==> config.mk <==
export PLATFORM = asap7
export DESIGN_NAME = sramlike_arbiter
export DESIGN_NICKNAME = d
export VERILOG_FILES = /design/src/rtl/sramlike_arbiter_pkg.sv /design/src/rtl/sramlike_prio_sel.sv /design/src/rtl/sramlike_arbiter.sv
export SDC_FILE = /design/constraint.sdc
export NUM_CORES = 1
export LEC_CHECK = 0
export BUFFER_PORTS_ARGS = -buffer_cell BUFx3_ASAP7_75t_R
export CORE_MARGIN = 1
export CORE_UTILIZATION = 40
export CORNER = WC
export CTS_CLUSTER_DIAMETER = 30
export CTS_CLUSTER_SIZE = 30
export DETAILED_ROUTE_END_ITERATION = 16
export PLACE_DENSITY_LB_ADDON = 0.08
export RECOVER_POWER = 100
export SLEW_MARGIN = 20
export SYNTH_ARGS = -nofsm -noshare
export SYNTH_HDL_FRONTEND = slang
export SYNTH_HIERARCHICAL = 1
export SYNTH_MINIMUM_KEEP_SIZE = 0
export SYNTH_SLANG_ARGS = --single-unit
==> constraint.sdc <==
# times in ps, capacitances in fF
create_clock -name clk -period 1430 [get_ports clk]
set_input_delay 71.5 -clock clk [delete_from_list [all_inputs] [get_ports clk]]
set_output_delay 71.5 -clock clk [all_outputs]
set_load 5 [all_outputs]
==> src/rtl/sramlike_arbiter_pkg.sv <==
// Shared types for the sram-like arbiter: FSM states, grant owner, size codes
// and the latched request fields.
package sramlike_arbiter_pkg;

    typedef enum logic [1:0] {
        ST_IDLE = 2'd0,
        ST_ADDR = 2'd1,
        ST_DATA = 2'd2
    } state_e;

    typedef enum logic [1:0] {
        GNT_NONE = 2'd0,
        GNT_INST = 2'd1,
        GNT_DATA = 2'd2
    } grant_e;

    localparam logic [1:0] SIZE_BYTE = 2'b00;
    localparam logic [1:0] SIZE_HALF = 2'b01;
    localparam logic [1:0] SIZE_WORD = 2'b10;

    typedef struct packed {
        logic        wr;
        logic [1:0]  size;
        logic [31:0] addr;
        logic [31:0] wdata;
    } req_fields_t;

endpackage

==> src/rtl/sramlike_prio_sel.sv <==
// Data-first priority select with a saturating starvation counter that hands
// the port to inst once data has won STARVE_LIMIT times in a row over it.
module sramlike_prio_sel
    import sramlike_arbiter_pkg::*;
#(
    parameter int STARVE_LIMIT = 4,
    parameter int CNT_W        = 3
) (
    input  logic             arb_en,
    input  logic             inst_req,
    input  logic             data_req,
    input  logic [CNT_W-1:0] cnt_q,
    output grant_e           win,
    output logic [CNT_W-1:0] cnt_d
);

    localparam logic [CNT_W-1:0] LIMIT = CNT_W'(STARVE_LIMIT);

    always_comb begin
        win   = GNT_NONE;
        cnt_d = cnt_q;
        if (arb_en) begin
            if (data_req && inst_req && (cnt_q == LIMIT)) begin
                win = GNT_INST;
            end else if (data_req) begin
                win = GNT_DATA;
            end else if (inst_req) begin
                win = GNT_INST;
            end

            // Count only data wins that actually made inst wait.
            if ((win == GNT_DATA) && inst_req) begin
                cnt_d = (cnt_q == LIMIT) ? cnt_q : cnt_q + CNT_W'(1);
            end else begin
                cnt_d = '0;
            end
        end
    end

endmodule

==> src/rtl/sramlike_arbiter.sv <==
// Two-to-one sram-like arbiter: one outstanding transaction, request fields
// latched at grant time, responses routed back to the granted side only.
module sramlike_arbiter
    import sramlike_arbiter_pkg::*;
#(
    parameter int STARVE_LIMIT = 4,
    parameter int CNT_W        = 3
) (
    input  logic        clk,
    input  logic        rst,

    input  logic        inst_req,
    input  logic        inst_wr,
    input  logic [1:0]  inst_size,
    input  logic [31:0] inst_addr,
    input  logic [31:0] inst_wdata,
    output logic [31:0] inst_rdata,
    output logic        inst_addr_ok,
    output logic        inst_data_ok,

    input  logic        data_req,
    input  logic        data_wr,
    input  logic [1:0]  data_size,
    input  logic [31:0] data_addr,
    input  logic [31:0] data_wdata,
    output logic [31:0] data_rdata,
    output logic        data_addr_ok,
    output logic        data_data_ok,

    output logic        m_req,
    output logic        m_wr,
    output logic [1:0]  m_size,
    output logic [31:0] m_addr,
    output logic [31:0] m_wdata,
    input  logic [31:0] m_rdata,
    input  logic        m_addr_ok,
    input  logic        m_data_ok,

    output logic        busy
);

    state_e            state_q, state_d;
    grant_e            grant_q, grant_d;
    logic [CNT_W-1:0]  cnt_q, cnt_d;
    req_fields_t       fields_q, fields_d;
    grant_e            win;
    logic              addr_hs;
    logic              data_hs;

    sramlike_prio_sel #(
        .STARVE_LIMIT (STARVE_LIMIT),
        .CNT_W        (CNT_W)
    ) u_prio_sel (
        .arb_en   (state_q == ST_IDLE),
        .inst_req (inst_req),
        .data_req (data_req),
        .cnt_q    (cnt_q),
        .win      (win),
        .cnt_d    (cnt_d)
    );

    always_ff @(posedge clk or posedge rst) begin
        if (rst) begin
            state_q  <= ST_IDLE;
            grant_q  <= GNT_NONE;
            cnt_q    <= '0;
            fields_q <= '0;
        end else begin
            state_q  <= state_d;
            grant_q  <= grant_d;
            cnt_q    <= cnt_d;
            fields_q <= fields_d;
        end
    end

    always_comb begin
        state_d  = state_q;
        grant_d  = grant_q;
        fields_d = fields_q;
        case (state_q)
            ST_IDLE: begin
                if (win != GNT_NONE) begin
                    grant_d = win;
                    state_d = ST_ADDR;
                    if (win == GNT_DATA) begin
                        fields_d = '{wr: data_wr, size: data_size, addr: data_addr, wdata: data_wdata};
                    end else begin
                        fields_d = '{wr: inst_wr, size: inst_size, addr: inst_addr, wdata: inst_wdata};
                    end
                end
            end
            ST_ADDR: begin
                // A data_ok without addr_ok here belongs to an abandoned transaction.
                if (m_addr_ok) begin
                    if (m_data_ok) begin
                        state_d = ST_IDLE;
                        grant_d = GNT_NONE;
                    end else begin
                        state_d = ST_DATA;
                    end
                end
            end
            ST_DATA: begin
                if (m_data_ok) begin
                    state_d = ST_IDLE;
                    grant_d = GNT_NONE;
                end
            end
            default: begin
                state_d = ST_IDLE;
                grant_d = GNT_NONE;
            end
        endcase
    end

    always_comb begin
        addr_hs = (state_q == ST_ADDR) && m_addr_ok;
        data_hs = (addr_hs && m_data_ok) || ((state_q == ST_DATA) && m_data_ok);

        inst_addr_ok = addr_hs && (grant_q == GNT_INST);
        inst_data_ok = data_hs && (grant_q == GNT_INST);
        data_addr_ok = addr_hs && (grant_q == GNT_DATA);
        data_data_ok = data_hs && (grant_q == GNT_DATA);

        inst_rdata = m_rdata;
        data_rdata = m_rdata;

        m_req   = (state_q == ST_ADDR);
        m_wr    = fields_q.wr;
        m_size  = fields_q.size;
        m_addr  = fields_q.addr;
        m_wdata = fields_q.wdata;
        busy    = (state_q != ST_IDLE);
    end

endmodule
==> flow_summary.ini, run 1 <==
[timing]
rsz0062_at_grt = no
fin_setup_tns_ps = 0
fin_crit_sh_pct = 61.70
fin_skew_ps = 6.740
fin_crit_ps = 882.3
setup_violations = 0
hold_viol = 0
fin_ws_ps = 547.7
max_freq_ghz = 1.133
tightest_slew_ps = 494.5
relSlewSlack_pct = -54.54
slew_viol_final = 109

[clock_tree]
clk_transition_reported_paths_ps = 37
clock_latency_ps = 93
cts_made_buffers = 9
cts_hold_buf = 0
clock_path_buffers = 2
cts.sinks = 74
cts_setup_buffers = 0
cts_tree = done
htreeDepth = 3
cts_root_buf = BUFx4
cts_resized = 0

[worst_hold_path]
hold_path.class = in -> reg
worstHoldStart = m_data_ok
whs_path_depth = 3
holdPathEnd = state_q[1]

[power_and_ir_drop]
p_leak_nw = 921.0
power.total_uw = 357.4
vdd_drop_max_uv = 965.2
powerDensity_mw_per_mm2 = 3755

[setup_path]
r2r_end = m_addr[12]
cp-end-kind = flop
regToRegSetupSlack_ps = 548
critPathKind = reg -> reg
arrival_ps = 946
crit_buf_inv = 5
r2r_cells = 11
path_max_fanout = 71
crit_top_cell = BUFx2
slowest_stage = BUFx2
start_kind = flop
crit_path_max_incr_delay_ps = 191
path_delay_family = buffers and inverters
critPathRequiredTime_ps = 1494
r2r-start = cnt_q[1]
cp_cell_sequence = INVx1 > INVx1 > NAND2x2 > OR3x1 > AND3x1 > BUFx2 > OA211x2 > BUFx2 > BUFx2 > OR2x2 > OA31x2

[floorplanning]
start_util_pct = 40.58
rows = 51
core_area_um2 = 190.4
fp.dieW_um = 15.90
die_h_um = 15.90
num_io_pins = 309
dieArea_um2 = 252.7

[final_layout]
layout-drive-gt1-share_pct = 59.12
final_net_count = 940
regArea_um2 = 28.05
n_antenna_cell = 0
multi_input_area_um2 = 36.81
design_area_um2 = 95.16
utilization_pct = 49.99
fill_cells = 1049
syn2layout_area_growth_pct = 23.20

[run_status]
status = finished with violations
violations = max-slew violations

[grt]
grt_pass1_wl_um = 2917
grt_pass1_vias = 5954
grt_use_total_pct = 9.278
grt_overflow = 0
grt_max_degree = 72

[routing]
wl_m2_um = 697
vias = 5905
dr.pass1.iters = 4
postRouteWirelength_um = 1944
wl_per_cell_um = 2.222
m4WireLength_um = 190
wl_m3_um = 899
drc = 0
drt-initial-drc-count = 110
routed_via_density = 6.749
drtAntennaViolNets = 0

[synth]
yosys_warnings = 33
synth_cell_types = 26
ys_seq_area_share_pct = 36.32
syn_area_um2 = 77.25
synthCells = 575
ys_ff_latch = 74
postSynthAreaPerCell_um2 = 0.1343

[placement]
gp_congestion = 0.5525
placed_cell_area_um2 = 95.03
hpwl_um = 1379
portBuffers = 212
place_ws_ps = 728.2

[run]
maxCapViolations = 0
==> worst register-to-register path: cells and delay by family, from the launching register on <==
kind | cells | stage delay (ps)
AND/OR/NAND/NOR | 4 | 146
buffers and inverters | 5 | 420
flip-flops | 1 | 91
AO/OA/AOI/OAI | 2 | 198
==> where the power goes <==
group / switching (mW) / internal, mW
registers: 0.00703 / 0.0860
clock network: 0.0171 / 0.0186
logic: 0.120 / 0.108
==> cell type report <==
| class | count | area share [%] |
|---|---|---|
| clock buffer | 14 | 1.869 |
| clock inverter | 2 | 0.1839 |
| inverter | 84 | 3.937 |
| multi-input combinational | 303 | 38.69 |
| sequential | 74 | 29.48 |
| tap | 102 | 3.125 |
| tie | 74 | 3.401 |
| timing repair buffer | 222 | 19.32 |
==> cell usage after synthesis (all sizes together) <==
library cell / n / area, µm²
BUF: 113 / 8.558
INV: 84 / 3.718
DFFASRHQN: 74 / 28.05
AND3: 70 / 6.124
OA21: 70 / 7.144
OA31: 67 / 14.65
OR2: 67 / 5.861
AND2: 7 / 0.6707
AO21: 5 / 0.4666
OA211: 3 / 0.3499
OAI21: 3 / 0.3499
AND5: 2 / 0.2333
AO32: 2 / 0.2333
NAND2: 2 / 0.2333
OR3: 2 / 0.1750
AOI211: 1 / 0.1750
AOI21: 1 / 0.1166
NOR2: 1 / 0.08748
TIEHI: 1 / 0.04374
==> stage by stage <==
| step | hold slack (ps) | std cells |
|---|---|---|
| 2_1_floorplan | 83.41 | 648 |
| 3_3_place_gp | 110.0 | 855 |
| 3_5_place_dp | 113.2 | 859 |
| 4_1_cts | 4.613 | 875 |
| 5_1_grt | 2.409 | 875 |
| 6_report | 8.727 | 875 |
==> cell usage in the layout (no fill, tap or decap), drive strengths merged <==
master,instances
AND3,70
INV,86
NOR2,1
OR2,67
NAND2,2
AOI21,1
OAI21,3
AO21,5
DFFASRHQN,74
AO32,2
OA31,67
OA211,3
TIEHI,74
AND5,2
BUF,236
OR3,2
AND2,7
AOI211,1
OA21,70
==> registers in the layout, summed over array words and instances (netlist names) <==
name	count
m_wr	1
m_wdata	32
cnt_q	3
grant_q	2
state_q	2
m_size	2
m_addr	32
==> logic make-up (layout without fill, tap and decap cells) <==
| group | count (synthesis) | after routing | synth area share (%) |
|---|---|---|---|
| buffers and inverters | 197 | 322 | 15.89 |
| AOI/OAI and AO/OA | 152 | 152 | 30.41 |
| and+or+nand+nor | 151 | 151 | 17.33 |
| DFF | 74 | 74 | 36.32 |
| other | 1 | 74 | 0.05663 |
==> worst max path at each step <==
stage	to	cells after the start	slack [ps]	from
6_report	m_addr[12]	11	548	cnt_q[1]
5_1_grt	m_addr[15]	11	508	cnt_q[1]
4_1_cts	m_addr[31]	11	726	cnt_q[1]
3_5_place_dp	m_addr[23]	11	728	cnt_q[1]
3_3_place_gp	m_addr[22]	10	673	cnt_q[1]
2_1_floorplan	grant_q[1]	10	957	cnt_q[2]
==> metal layers <==
| metal | track usage, % | up-vias | part of all wire, % |
|---|---|---|---|
| M1 | - | 2147 | - |
| M2 | 19.17 | 3137 | 36 |
| M3 | 18.49 | 387 | 46 |
| M4 | 3.279 | 225 | 9.8 |
| M5 | 4.557 | 9 | 8.0 |
| M6 | 0.1021 | 0 | 0.051 |
| M7 | 0 | - | 0 |
(Power assumes the default switching activity.)
==> run 2: changes to the inputs <==
==> constraint.sdc (replaced) <==
# times in ps, capacitances in fF
create_clock -name clk -period 830 [get_ports clk]
set_input_delay 41.5 -clock clk [delete_from_list [all_inputs] [get_ports clk]]
set_output_delay 41.5 -clock clk [all_outputs]
set_load 5 [all_outputs]
==> run 2 against run 1 <==
Against the previous run: the flow still finishes with violations (max-slew violations); clock skew shrank 1.4 ps; design area is 12% higher; via count up 9.4%; sequential share of layout area down 3.1 points; sequential power rose by 73%; critical path depth shrank 1; clock power increased by 80%; first-iteration DRC count down 33%; wire length rose by 5.3%; critical path type unchanged; largest cell class unchanged; largest power group unchanged.
==> flow_summary.ini, run 2 (synthesis gave the netlist of run 1 again) <==
[power_and_ir_drop]
vdd_drop_max_uv = 1781
switching_share_pct = 38.93
p_clk_share_pct = 9.5
powerDensity_mw_per_mm2 = 6360
internal_power_uw = 411.6
pwr-share-comb_pct = 66.7
netSwitchingPower_uw = 263.1
power_frac_seq_pct = 23.8
p_leak_nw = 1073
power.total_uw = 675.7

[routing]
drtAntennaViolNets = 0
drt-initial-drc-count = 74
postRouteWirelength_um = 2048
dr.pass1.iters = 3
routed_via_density = 6.360
wl_per_cell_um = 2.016
vias = 6462
drc = 0

[placement]
hpwl_um = 1402
dp_cells = 861
gp_congestion = 0.5492
portBuffers = 212

[floorplanning]
start_util_pct = 40.58
rows = 51
num_io_pins = 309
fp.dieW_um = 15.90
dieArea_um2 = 252.7
core_area_um2 = 190.4
die_h_um = 15.90

[clock_tree]
cts_root_buf = BUFx4
htreeDepth = 3
cts_tree = done
clock_latency_ps = 92
cts_hold_buf = 112
cts_setup_buffers = 0
cts_made_buffers = 9
clock_path_buffers = 2
clk_transition_reported_paths_ps = 35
cts.sinks = 74
cts_resized = 0

[final_layout]
final_net_count = 1081
layout-drive-gt1-share_pct = 65.54
syn2layout_area_growth_pct = 37.54
final_cell_mix = 217 x BUFx2, 139 x BUFx3, 81 x INVx1
final_common_cell = BUFx2
n_antenna_cell = 0
final_cells = 1016

[timing]
slew_viol_final = 46
fin_hold_ws_ps = 10.02
rsz0062_at_grt = no
hold_viol = 0
tightest_slew_ps = 639.2
max_freq_ghz = 1.511
fin_crit_sh_pct = 79.71
relSlewSlack_pct = -99.74
fin_skew_ps = 5.302
fin_crit_ps = 661.6
setup_violations = 0
fin_setup_tns_ps = 0

[worst_hold_path]
hold_path.class = in -> reg

[run]
maxCapViolations = 0

[setup_path]
critPathRequiredTime_ps = 893
critPathKind = reg -> reg
path_max_fanout = 70
start_kind = flop
arrival_ps = 725
cp-end-kind = flop

[grt]
grt_pass1_vias = 6529
grt_max_degree = 71
grt_overflow = 0
grt_use_total_pct = 9.674
grt_pass1_wl_um = 3064

[run_status]
violations = max-slew violations
status = finished with violations
## run 2: layer usage
layer	up-vias	GRT usage, %	wire [µm]
M7	-	0	0
M6	0	0.1021	1
M5	9	4.590	158
M4	227	3.216	198
M3	408	20.43	1003
M2	3389	18.94	685
M1	2429	-	-
## run 2: cell type report
type	instances	area (µm²)
clock buffer	14	1.910
timing repair buffer	363	29.35
sequential	74	28.05
clock inverter	2	0.1458
fill	1091	84.11
tie	74	3.237
multi-input combinational	303	36.81
tap	102	2.974
inverter	84	3.762
## run 2: path summary, 6_finish.rpt
check / start / end / slack (ps) / cells after the start
setup / recovery: cnt_q[1] / m_addr[28] / 168 / 10
hold / removal: inst_req / cnt_q[1] / 10 / 3
setup reg to reg: cnt_q[1] / m_addr[28] / 168 / 10
hold reg to reg: cnt_q[1] / cnt_q[1] / 108 / 2
max in group asynchronous: rst / m_wdata[5] / 375 / 4
min in group asynchronous: rst / m_addr[4] / 148 / 3
## run 2: power by group through the flow
stage          Clock [mW]  Combinational [mW]  Sequential (mW)
2_1_floorplan           0               0.333            0.162
3_3_place_gp            0               0.406            0.163
3_5_place_dp            0               0.414            0.163
4_1_cts            0.0652               0.460            0.161
5_1_grt            0.0676               0.470            0.162
6_report           0.0644               0.451            0.161
## run 2: critical path, stage by stage, from the launching register on
cell and delay (ps):
DFFASRHQNx1 86, INVx1 23, INVx1 33, NAND2x2 22, OR3x1 48, AND3x1 32
BUFx5 87, OAI21x1 38, BUFx3 122, OA31x2 93, BUFx2 28
## run 2: per-stage QoR
step | cell area (µm²) | utilization, % | setup WS (ps)
6_report | 106.2 | 55.81 | 168.4
5_1_grt | 106.2 | 55.81 | 138.8
4_1_cts | 105.5 | 55.44 | 178.4
3_5_place_dp | 95.31 | 50.07 | 211.2
3_3_place_gp | 94.17 | 49.47 | 212.5
2_1_floorplan | 80.44 | - | 357.4
==> run 3: changes to the inputs <==
==> constraint.sdc (replaced) <==
# times in ps, capacitances in fF
create_clock -name clk -period 640 [get_ports clk]
set_input_delay 32 -clock clk [delete_from_list [all_inputs] [get_ports clk]]
set_output_delay 32 -clock clk [all_outputs]
set_load 5 [all_outputs]
==> run 3 against run 2 <==
Against the previous run: the run now ends clean; first-iteration DRC count is 78% higher; count of clock-buffer cells in the layout is 3 lower; die area stayed put; wire length is 0.15% higher; sequential share of layout area hardly changed; via count is 1.0% higher; clock skew is 1.4 ps higher; maximum frequency is 13% higher; cell count is 1.2% higher; design area hardly changed; critical endpoint is now m_wr.
==> flow_summary.ini, run 3 (synthesis gave the netlist of run 1 again) <==
[run_status]
status = complete, no violations

[routing]
wl_per_cell_um = 1.995
routed_via_density = 6.349
drtAntennaViolNets = 0
drc = 0
vias = 6527
postRouteWirelength_um = 2051
dr.pass1.iters = 4
drt-initial-drc-count = 132

[final_layout]
final_net_count = 1093
n_antenna_cell = 0
layout-drive-gt1-share_pct = 65.98
final_cell_mix = 230 x BUFx2, 139 x BUFx3, 81 x INVx1
final_common_cell = BUFx2
syn2layout_area_growth_pct = 37.60
utilization_pct = 55.84

[floorplanning]
dieArea_um2 = 252.7
rows = 51
core_area_um2 = 190.4
num_io_pins = 309
die_h_um = 15.90
start_util_pct = 40.58
fp.dieW_um = 15.90

[clock_tree]
clk_transition_reported_paths_ps = 39
htreeDepth = 3
cts.sinks = 74
cts_tree = done
cts_root_buf = BUFx4
cts_made_buffers = 9
clock_path_buffers = 2
clock_latency_ps = 94
cts_setup_buffers = 0

[grt]
grt_use_total_pct = 9.865
grt_max_degree = 54
grt_pass1_vias = 6699
grt_overflow = 0
grt_pass1_wl_um = 3128

[timing]
hold_viol = 0
rsz0062_at_grt = no
fin_crit_sh_pct = 91.82
slew_viol_final = 0
fin_crit_ps = 587.7
setup_violations = 0
tightest_slew_ps = 201.3
relSlewSlack_pct = 37.10
max_freq_ghz = 1.702
fin_setup_tns_ps = 0
fin_hold_ws_ps = 14.69
fin_skew_ps = 6.665

[power_and_ir_drop]
p_leak_nw = 1067
vdd_drop_max_uv = 2448
power.total_uw = 871.1
powerDensity_mw_per_mm2 = 8196

[setup_path]
start_kind = flop
path_max_fanout = 20
arrival_ps = 652
critPathRequiredTime_ps = 705
cp-end-kind = flop
critPathKind = reg -> reg

[placement]
hpwl_um = 1411
gp_congestion = 0.5645
portBuffers = 212

[worst_hold_path]
hold_path.class = in -> reg

[run]
maxCapViolations = 0
run 3: power by group:
| part | switching [mW] | total, mW | internal, mW |
|---|---|---|---|
| combinational | 0.290 | 0.590 | 0.299 |
| clock | 0.0410 | 0.0742 | 0.0331 |
| sequential | 0.0153 | 0.207 | 0.192 |
run 3: final timing paths:
check | from | slack (ps) | depth (start not counted) | to
hold / removal | inst_addr[13] | 15 | 4 | m_addr[13]
setup reg to reg | cnt_q[1] | 52 | 10 | m_wr
setup / recovery | cnt_q[1] | 52 | 10 | m_wr
min in group asynchronous | rst | 61 | 5 | m_addr[4]
max in group asynchronous | rst | 386 | 6 | m_wdata[11]
hold reg to reg | cnt_q[1] | 112 | 2 | cnt_q[1]
run 3: final cells by class:
cell class	count	area, µm²
multi-input combinational	303	36.81
timing repair buffer	375	29.71
clock inverter	5	0.4228
clock buffer	11	1.327
sequential	74	28.05
fill	1125	84.07
tie	74	3.237
tap	102	2.974
inverter	84	3.747
run 3: timing repair:
item	in CTS	in global routing
endpoints found under the hold margin	118	12
gates resized for setup	0	0
setup endpoints to repair	0	0
hold buffers	142	3
run 3: worst max-delay path, stage by stage (launching register included):
cell and delay [ps]:
DFFASRHQNx1 92, INVx1 30, INVx1 32, NAND2x2 29, OR3x1 28, AND3x1 60, BUFx2 69, BUFx2 88
AND3x1 57, OA31x2 40, BUFx2 27
run 3: metrics by stage:
step           cell area [µm²]  cells  worst slack, ps
2_1_floorplan            80.44    648            167.4
3_3_place_gp             94.81    863            99.58
3_5_place_dp             94.81    863            89.71
4_1_cts                  106.9   1021            57.39
5_1_grt                  106.3   1028            35.24
6_report                 106.3   1028            52.34
run 3: per-layer routing:
layer	part of all wire (%)	wire, µm	vias up	GRT usage, %
M1	-	-	2453	-
M2	35	719	3438	19.47
M3	49	1002	390	21.03
M4	7.9	163	235	2.709
M5	7.9	163	11	4.821
M6	0.049	1	0	0.1021
M7	0	0	-	0
